`config.mk`:
```
export PLATFORM = ihp-sg13g2
export DESIGN_NAME = ccw_executor
export DESIGN_NICKNAME = d
export VERILOG_FILES = /design/src/rtl/ccw_executor.sv
export SDC_FILE = /design/constraint.sdc
export NUM_CORES = 1
export LEC_CHECK = 0
export BUFFER_PORTS_ARGS = -buffer_cell sg13g2_buf_2
export CAP_MARGIN = 20
export CELL_PAD_IN_SITES_DETAIL_PLACEMENT = 1
export CELL_PAD_IN_SITES_GLOBAL_PLACEMENT = 1
export CORE_UTILIZATION = 37
export CTS_CLUSTER_DIAMETER = 100
export DETAILED_ROUTE_END_ITERATION = 10
export PLACE_DENSITY_LB_ADDON = 0.12
export SYNTH_ARGS = -nofsm -noshare
export SYNTH_HDL_FRONTEND = slang
export SYNTH_SLANG_ARGS = --single-unit
```
`constraint.sdc`:
```
create_clock -name clk -period 2 [get_ports clk]
set_clock_uncertainty 0.1 [all_clocks]
set_input_delay 0.1 -clock clk [delete_from_list [all_inputs] [get_ports clk]]
set_output_delay 0.1 -clock clk [all_outputs]
set_load 0.01 [all_outputs]
```
`src/rtl/ccw_executor.sv`:
```
// ccw_executor: runs one channel command word on the parallel channel.
// It starts the channel, passes up to `count` bytes between the host streams
// and the channel, raises stop when the count is used up, and reports the
// final status, condition code, residual count and incorrect-length flag.
module ccw_executor #(
  parameter int unsigned ACTIVE_TIMEOUT = 64
) (
  input  logic        clk,
  input  logic        reset,
  // CCW from host
  input  logic [7:0]  ccw_addr,
  input  logic [7:0]  ccw_command,
  input  logic [15:0] ccw_count,
  input  logic        ccw_valid,
  output logic        ccw_ready,
  // host data streams
  input  logic [7:0]  host_tx_tdata,
  input  logic        host_tx_tvalid,
  output logic        host_tx_tready,
  output logic [7:0]  host_rx_tdata,
  output logic        host_rx_tvalid,
  input  logic        host_rx_tready,
  // completion report
  output logic        result_valid,
  output logic [7:0]  result_status,
  output logic [1:0]  result_cc,
  output logic [15:0] result_residual,
  output logic        result_il,
  // channel control
  output logic [7:0]  chan_addr,
  output logic [7:0]  chan_command,
  output logic        chan_start,
  output logic        chan_stop,
  input  logic        chan_active,
  input  logic [1:0]  chan_condition_code,
  input  logic [7:0]  chan_status_tdata,
  input  logic        chan_status_tvalid,
  // channel data streams
  output logic [7:0]  chan_send_tdata,
  output logic        chan_send_tvalid,
  input  logic        chan_send_tready,
  input  logic [7:0]  chan_recv_tdata,
  input  logic        chan_recv_tvalid,
  output logic        chan_recv_tready
);

  localparam int unsigned TIMER_W = $clog2(ACTIVE_TIMEOUT + 1);
  localparam int unsigned COUNT_W = 16;
  localparam int unsigned BYTE_W  = 8;

  typedef enum logic [2:0] {
    S_IDLE,
    S_START,
    S_WAIT_ACTIVE,
    S_RUN,
    S_DONE
  } state_t;

  state_t               state_q;
  state_t               state_d;
  logic [COUNT_W-1:0]   remaining_q;
  logic [COUNT_W-1:0]   remaining_d;
  logic [BYTE_W-1:0]    status_q;
  logic [BYTE_W-1:0]    status_d;
  logic                 long_q;
  logic                 long_d;
  logic [TIMER_W-1:0]   timer_q;
  logic [TIMER_W-1:0]   timer_d;
  logic                 accept;
  logic                 timeout_hit;
  logic                 send_beat;
  logic                 recv_beat;
  logic [1:0]           beat_cnt;
  logic [1:0]           cc_d;
  logic                 il_d;

  assign accept      = (state_q == S_IDLE) && ccw_valid;
  assign timeout_hit = (state_q == S_WAIT_ACTIVE) && !chan_active &&
                       (timer_q == TIMER_W'(ACTIVE_TIMEOUT));

  // State register
  always_ff @(posedge clk) begin
    if (reset) begin
      state_q <= S_IDLE;
    end else begin
      state_q <= state_d;
    end
  end

  // Next-state logic
  always_comb begin
    state_d = state_q;
    case (state_q)
      S_IDLE:        if (ccw_valid) state_d = S_START;
      S_START:       state_d = S_WAIT_ACTIVE;
      S_WAIT_ACTIVE: begin
        if (chan_active)      state_d = S_RUN;
        else if (timeout_hit) state_d = S_DONE;
      end
      S_RUN:         if (!chan_active) state_d = S_DONE;
      S_DONE:        state_d = S_IDLE;
      default:       state_d = S_IDLE;
    endcase
  end

  // Stream steering, handshakes and next values of the datapath registers
  always_comb begin
    ccw_ready        = 1'b0;
    chan_send_tvalid = 1'b0;
    chan_send_tdata  = '0;
    host_tx_tready   = 1'b0;
    host_rx_tvalid   = 1'b0;
    host_rx_tdata    = '0;
    chan_recv_tready = 1'b0;
    send_beat        = 1'b0;
    recv_beat        = 1'b0;
    beat_cnt         = '0;
    remaining_d      = remaining_q;
    status_d         = status_q;
    long_d           = long_q;
    timer_d          = timer_q;
    case (state_q)
      S_IDLE: begin
        ccw_ready = 1'b1;
        if (ccw_valid) begin
          remaining_d = ccw_count;
          status_d    = '0;
          long_d      = 1'b0;
          timer_d     = '0;
        end
      end
      S_START, S_WAIT_ACTIVE: begin
        timer_d = timer_q + TIMER_W'(1);
      end
      S_RUN: begin
        if (remaining_q != '0) begin
          chan_send_tvalid = host_tx_tvalid;
          chan_send_tdata  = host_tx_tdata;
          host_tx_tready   = chan_send_tready;
          host_rx_tvalid   = chan_recv_tvalid;
          host_rx_tdata    = chan_recv_tdata;
          chan_recv_tready = host_rx_tready;
          send_beat        = host_tx_tvalid && chan_send_tready;
          recv_beat        = chan_recv_tvalid && host_rx_tready;
        end else if (chan_send_tready || chan_recv_tvalid) begin
          // device still wants data after the count ran out
          long_d = 1'b1;
        end
        beat_cnt = {1'b0, send_beat} + {1'b0, recv_beat};
        if (remaining_q > COUNT_W'(beat_cnt)) begin
          remaining_d = remaining_q - COUNT_W'(beat_cnt);
        end else begin
          remaining_d = '0;
        end
        if (chan_status_tvalid) status_d = chan_status_tdata;
      end
      default: ;
    endcase
    cc_d = timeout_hit ? 2'd3 : chan_condition_code;
    il_d = long_d | ((remaining_d != '0) && (cc_d == 2'd0));
  end

  // Datapath and registered outputs
  always_ff @(posedge clk) begin
    if (reset) begin
      remaining_q     <= '0;
      status_q        <= '0;
      long_q          <= 1'b0;
      timer_q         <= '0;
      chan_addr       <= '0;
      chan_command    <= '0;
      chan_start      <= 1'b0;
      chan_stop       <= 1'b0;
      result_valid    <= 1'b0;
      result_status   <= '0;
      result_cc       <= '0;
      result_residual <= '0;
      result_il       <= 1'b0;
    end else begin
      remaining_q  <= remaining_d;
      status_q     <= status_d;
      long_q       <= long_d;
      timer_q      <= timer_d;
      chan_start   <= (state_d == S_START);
      chan_stop    <= (state_d == S_RUN) && (remaining_d == '0);
      result_valid <= (state_d == S_DONE);
      if (accept) begin
        chan_addr    <= ccw_addr;
        chan_command <= ccw_command;
      end
      if (state_d == S_DONE) begin
        result_status   <= status_d;
        result_cc       <= cc_d;
        result_residual <= remaining_d;
        result_il       <= il_d;
      end
    end
  end

endmodule

```
Word level (Yosys, flattened, before mapping)
Index checks and enable logic that the tools add are counted.

Add/subtract/negate cells: 3. Magnitude comparators: 1. Eq/ne operators: 8. Multiplexer cells: 35. Bitwise logic cells: 1. Reduce and logical (&&, ||, !) cells: 17.

Operators with widths (number): two-way mux 8 bit (6); two-way mux 16 bit (2); one-hot mux 16 bit (2 select lines) (1); nonzero test 16 bit (2); > comparator 16 x 2 -> 1 bit (1); logical NOT 16 bit (1); two-way mux 1 bit (16); one-hot mux 8 bit (2 select lines) (1); subtractor 16 x 2 -> 16 bit (1); one-hot mux 7 bit (2 select lines) (1); two-way mux 3 bit (4); one-hot mux 3 bit (4 select lines) (1); equality test 3 x 2 -> 1 bit (second input constant) (3); adder 7 x 1 -> 7 bit (second input constant) (1); equality test 7 bit (second input constant) (1); logical AND 1 bit (7); two-way mux 7 bit (1); equality test 3 x 1 -> 1 bit (second input constant) (2); equality test 3 bit (second input constant) (1); logical NOT 3 bit (1); adder 1 x 1 -> 2 bit (1); logical NOT 2 bit (1); two-way mux 2 bit (1); != test 2 bit (second input constant) (1); 7 further kinds (7).

Register bits: 81. Word-level logic and storage cells: 79.

Logic depth before layout (Yosys ltp)
Gate-level depths: netlist of run 1.

Word-level depth: 10. Mapped depth: 11.

Least setup slack after synthesis of run 1
No wires, ideal clock.

Kind: reg2reg. From: register remaining_q[3]. To: register result_il. Data arrival time: 1.666 ns. Slack: 0.115 ns. Cell stages (with the launch flop): 11. Period minus slack after synthesis: 1.885 ns. Path through: dfrbpq_1 or4_2 nor2_2 nand4_1 and2_1 buf_4 a221oi_1 and4_1 nand4_1 or4_1 a21o_1.

Word-level cells in the longest chain between the ends: 10. Elaborated cells between the ends (all ways): 16. Classes of those cells: add/sub: 2; order compare: 1; mux: 9; bitwise: 1; reduce/logical: 3.

Ends and longest elaborated chain: start, declared (RTL line 61) `logic [COUNT_W-1:0] remaining_q;`; start signal, assigned (RTL line 180) `remaining_q <= remaining_d;`; nonzero test 16 bit (RTL line 136) `if (remaining_q != '0) begin`; two-way mux 1 bit (RTL line 136); two-way mux 1 bit (RTL line 122) `case (state_q)`; adder 1 x 1 -> 2 bit (RTL line 149) `beat_cnt = {1'b0, send_beat} + {1'b0, recv_beat};`; subtractor 16 x 2 -> 16 bit / > comparator 16 x 2 -> 1 bit (equally long branches) (RTL line 151, 150); two-way mux 16 bit (RTL line 150) `if (remaining_q > COUNT_W'(beat_cnt)) begin`; one-hot mux 16 bit (2 select lines) (RTL line 122); nonzero test 16 bit (RTL line 160) `il_d = long_d | ((remaining_d != '0) && (cc_d == 2'd0));`; logical AND 1 bit (RTL line 160); bitwise OR 1 bit (*) (RTL line 160); end signal, assigned (RTL line 195) `result_il <= il_d;`; end, declared (RTL line 28) `output logic result_il,`.

Mark *: on every way between the ends. The rest lies on a longest branch, timed or not. The select of a mux whose other input is x is not followed. A chain may end at the register's enable or synchronous reset.

Worst setup path after layout of run 1
From: register remaining_q[5]. To: register result_il.

Same word-level chain as after synthesis.

==> results of run 1 <==
==> repair_timing <==
item	4_1_cts	5_1_grt
hold buffers	29	0
gates resized for setup	1	3
endpoints found under the hold margin	35	0
pin swaps	8	2
setup buffers	10	0
gates cloned	0	0
setup endpoints to repair	2	19
==> per-stage QoR <==
stage | hold slack (ns) | total power [µW] | setup TNS (ns) | std cells
floorplan | 0.1023 | 2578 | 0 | 574
global placement | 0.1708 | 2750 | 0 | 744
detailed placement | 0.1782 | 2764 | -0.1620 | 744
CTS | 0.02425 | 4539 | -0.007826 | 800
global route | 0.03669 | 4671 | -0.2473 | 800
finish | 0.03753 | 4513 | -0.007912 | 800
==> where the power goes <==
part,switching [µW],total [µW],internal [µW]
clock,518,1710,1200
combinational,294,526,231
sequential,27.4,2270,2250
total,840,4510,3670
==> cells by family (layout without fill, tap and decap cells) <==
family | count (synthesis) | count (layout) | synth area share, %
buffers and inverters | 45 | 271 | 5.436
multiplexers | 2 | 2 | 0.4686
AO/OA/AOI/OAI | 110 | 110 | 14.17
flip-flops | 80 | 80 | 50.61
XOR/XNOR | 4 | 4 | 0.7498
other | 1 | 80 | 0.09373
AND/OR/NAND/NOR | 253 | 253 | 28.47
==> routing by layer <==
metal | global-route usage, % | vias to the layer above | share of wire, %
Metal1 | - | 2294 | -
Metal2 | 22.47 | 1891 | 57
Metal3 | 12.33 | 52 | 41
Metal4 | 0.1398 | 0 | 1.7
Metal5 | 0 | - | 0
==> worst max-delay path, delay by kind of cell, from the launching register on <==
family,cells,cell delay [ns]
XOR/XNOR,1,0.10
flip-flops,1,0.17
AND/OR/NAND/NOR,6,1.19
AO/OA/AOI/OAI,2,0.32
==> final cells by class <==
| cell class | count | area share, % |
|---|---|---|
| flip-flops and latches | 80 | 35.58 |
| multi-input cells | 369 | 31.02 |
| repair buffers | 245 | 20.89 |
| clock buffers | 17 | 6.803 |
| tie cells | 80 | 5.271 |
| inverters | 9 | 0.4447 |
==> Yosys cell counts, types with 3 or more instances <==
master and n:
nor2_1 88, dfrbpq_1 80, a21oi_1 62, nand2_1 53
and2_1 30, buf_1 27, o21ai_1 20, nor3_1 13
a22oi_1 12, a221oi_1 11, nand3_1 10, inv_1 9
nor2b_1 9, nand4_1 8, nand2b_1 6, a21o_1 5
buf_8 5, or3_1 5, and3_1 4, buf_4 4
nor4_1 4, nand2_2 3, or4_1 3, xnor2_1 3
==> registers in the layout, indices dropped and copies added (netlist names) <==
register and flops:
remaining_q 16, result_residual 16, chan_addr 8, chan_command 8, result_status 8, status_q 8
timer_q 7, state_q 3, result_cc 2, chan_start 1, chan_stop 1, long_q 1
result_il 1
==> cell usage in the layout, fill, tap and decap left out, types with 11 or more instances in the layout <==
master,instances
a21oi_1,61
a221oi_1,11
a22oi_1,12
and2_1,30
buf_1,76
buf_16,16
buf_2,139
dfrbpq_1,80
dlygate4sd3_1,29
nand2_1,53
nor2_1,87
nor3_1,13
o21ai_1,20
tiehi,80
==> worst max path at each step <==
stage	end	slack, ns	cells after the start
after floorplan	result_il	0.12	10
after global placement	result_il	0.01	9
after detailed placement	result_il	-0.08	11
after CTS	result_il	-0.008	9
after global routing	result_il	-0.13	11
final	result_il	-0.008	9
==> impl_metrics.ini, run 1 <==
[outcome]
outcome = finished with violations
violations = max-fanout violations, negative setup slack

[critical_path]
cp.arrival_ns = 2.09
worstRegToRegCells = 9
start_kind = flop
crit_chain = or4_1 > nor4_2 > nand4_1 > or3_1 > xnor2_1 > a221oi_1 > nand4_1 > or4_1 > a21o_1
critPathSlowestCell = or4_1
critPathKind = flop to flop
critical_path.startpoint = remaining_q[5]
worstPathMaxFanout = 3
cpPeakStageDelay_ns = 0.26
cp-end-kind = flop
r2r_setup_slack_ns = -0.008
r2r-end = result_il
cp.required_ns = 2.08
r2r_start = remaining_q[5]

[power_and_ir_drop]
ir_drop_uv = 13270
p_leak_uw = 0.5554
powerDensity_nw_per_um2 = 409.7

[layout]
multi_input_comb_area_um2 = 3417
nNetsFinal = 869
drive_gt1_share_pct = 21.75
antennaDiodeCount = 0
nFillCells = 1414
syn_to_final_growth_pct = 42.24
utilization_pct = 54.69
design_area_um2 = 11020
regArea_um2 = 3919

[route]
drc = 0
postRouteAntennaNets = 0
metal3_length_mm = 8.305
drt-total-wl_mm = 20.12
metal2_length_mm = 11.48
vias = 4237
drtPass1Iterations = 4
wl_metal4_um = 339
avgViaCountPerCell = 5.296
wl_per_cell_um = 25.15
drtIter0Drc = 156

[timing]
fmax_mhz = 498.0
maxSlewViolCount = 0
grt_setup_unrepaired = true
drv_fanout = 1
setup_slack_ns = -0.007912
setup_viol = 1
fin_crit_sh_pct = 100.4
relSlewSlack_pct = 89.69
tightestPinTransition_ns = 0.2585
final_hold_viol_count = 0
fin_crit_ns = 2.008

[min_path]
hold_depth = 4
hold_path_class = input port to flop
holdPathEnd = remaining_q[13]
hp-start = ccw_count[13]

[clocking]
clk_pin_slew_ns = 0.03
cts_sinks = 80
clock-root-buffer = buf_8
numCtsBuffers = 17
cts_max_path_buffers = 2
cts_tree = done
h-tree-depth = 4
clkLatencyLatePin_ns = 0.30

[placement]
pre_cts_slack_ns = -0.08429
portBuffers = 133
dp_hpwl_mm = 16.22
placed_area_um2 = 9696
place_congestion = 0.5147

[die]
placementRows = 37
core_um2 = 20140
initial_core_util_pct = 38.45
tapCellCount = 0
die_area_um2 = 32280
io_pins = 134
die_h_um = 179.7
die_w_um = 179.7

[synth]
synth.cell_area_um2 = 7744
ys.flop_type = dfrbpq_1
syn_inst = 495
synth-seq-cells = 80
synth_warnings = 1
synth.top_cell.area_share_pct = 50.61
synth.distinct_cells = 37
synth_seq_area_share_pct = 50.61
synth_area_leaders = dfrbpq_1, nor2_1, a21oi_1
synth_top_area_cell = dfrbpq_1
synth_area_per_cell_um2 = 15.64

[global_routing]
grtUsageTotal_pct = 8.463
grt_antenna_before_repair = 0
overflow = 0
grt_max_degree = 17
grt_pass1_vias = 4601
grt_pass1_wl_mm = 30.82

[run]
cap_violations = 0
Note: power is estimated with default switching activity, not from simulation.
==> run 2, diff against run 1 <==
==> constraint.sdc (replaced) <==
create_clock -name clk -period 2 [get_ports clk]
set_clock_uncertainty 0.1 [all_clocks]
set_input_delay 0.2 -clock clk [delete_from_list [all_inputs] [get_ports clk]]
set_output_delay 0.2 -clock clk [all_outputs]
set_load 0.01 [all_outputs]
==> impl_metrics.ini, run 2 (synthesis gave the netlist of run 1 again) <==
[outcome]
outcome = finished with violations
violations = max-fanout violations

[placement]
dp_hpwl_mm = 16.38
pre_cts_slack_ns = -0.06339
portBuffers = 133
place_congestion = 0.5033

[min_path]
hp-start = chan_status_tdata[3]
hold_path_class = input port to flop
hold_depth = 3
holdPathEnd = status_q[3]

[timing]
whs_ns = 0.03608
maxSlewViolCount = 0
fin_crit_sh_pct = 99.12
fin_crit_ns = 1.982
setup_slack_ns = 0.01753
relSlewSlack_pct = 79.73
grt_setup_unrepaired = true
tightestPinTransition_ns = 0.5083
fmax_mhz = 504.4
setup_tns_ns = 0
setup_viol = 0
final_hold_viol_count = 0
drv_fanout = 1

[clocking]
numCtsBuffers = 17
cts_sinks = 80
clk_pin_slew_ns = 0.03
clock-root-buffer = buf_8
cts_tree = done
cts_max_path_buffers = 2
h-tree-depth = 4
clkLatencyLatePin_ns = 0.29

[route]
drc = 0
vias = 4234
avgViaCountPerCell = 5.387
drt-total-wl_mm = 20.39
drtIter0Drc = 183
drtPass1Iterations = 4
postRouteAntennaNets = 0
wl_per_cell_um = 25.94

[critical_path]
r2r_start = remaining_q[4]
crit_chain = or4_2 > nor2_2 > buf_1 > nand2_1 > o21ai_1 > nand3_1 > nor4_1 > nand4_1 > or4_1 > a21o_1
cp.arrival_ns = 2.06
start_kind = flop
r2r_setup_slack_ns = 0.02
r2r-end = result_il
critPathKind = flop to flop
worstPathMaxFanout = 6
cp-end-kind = flop
cpPeakStageDelay_ns = 0.25
path_buf_inv = 1
crit_family = simple AND/OR/NAND/NOR gates
worstRegToRegCells = 10
critPathSlowestCell = or4_1
cp.required_ns = 2.08

[global_routing]
grt_pass1_vias = 4545
grtUsageTotal_pct = 8.488
grt_max_degree = 17
overflow = 0
grt_pass1_wl_mm = 30.99
grt_antenna_before_repair = 0

[die]
die_area_um2 = 32280
initial_core_util_pct = 38.45
placementRows = 37
io_pins = 134
die_w_um = 179.7
tapCellCount = 0
die_h_um = 179.7
core_um2 = 20140

[run]
cap_violations = 0

[layout]
regArea_um2 = 3919
final_common_cell = buf_2
syn_to_final_growth_pct = 39.34
multi_input_comb_area_um2 = 3397
antennaDiodeCount = 0
mostFrequentLayoutCells = buf_2, nor2_1, dfrbpq_1, tiehi, buf_1
nNetsFinal = 855
nFillCells = 1415
largestRegisters = remaining_q: 16 flops, result_residual: 16 flops
utilization_pct = 53.58
drive_gt1_share_pct = 22.14

[power_and_ir_drop]
power.total_uw = 4494
powerDensity_nw_per_um2 = 416.5
p_leak_uw = 0.5712
ir_drop_uv = 13370
-- run 2: tightest hold or removal path, cell delays in order --
cell and delay, ns:
buf_2 0.06, a22oi_1 0.09, nor2_1 0.04
-- run 2: power breakdown --
group,total [µW],internal (µW),switching [µW]
sequential,2270,2250,26.3
combinational,514,216,298
clock,1710,1200,512
-- run 2: area by class of cell --
class	instances	area share (%)
Tie cell	80	5.381
Sequential cell	80	36.32
Clock buffer	17	6.945
Timing Repair Buffer	231	19.42
Multi-Input combinational cell	369	31.48
Inverter	9	0.4540
-- run 2: worst max path at each step --
stage	slack, ns	depth (start not counted)	end	start
final	0.02	10	result_il	remaining_q[4]
after CTS	0.002	9	result_il	remaining_q[7]
after detailed placement	-0.06	11	result_il	chan_send_tready
after global routing	-0.13	9	result_il	remaining_q[7]
after global placement	0.06	9	result_il	remaining_q[8]
after floorplan	0.12	10	result_il	remaining_q[3]
-- run 2: layer usage --
metal   vias up  wire (µm)  GRT usage (%)
Metal1     2264          -              -
Metal2     1911      11640          22.61
Metal3       57       8435          12.42
Metal4        2        310              0
Metal5        -          6              0
-- run 2: timing repair --
action                                  CTS  global route
hold buffers                             17             0
pin swaps                                 6             9
setup buffers                             4             3
resized for setup                         0             1
endpoints found under the setup margin    2            16
hold endpoints to repair                 19             0
-- run 2: through the flow --
step / std cells / area (µm²)
after floorplan: 574 / 8317
after global placement: 745 / 9707
after detailed placement: 745 / 9707
after CTS: 783 / 10770
after global routing: 786 / 10790
final: 786 / 10790
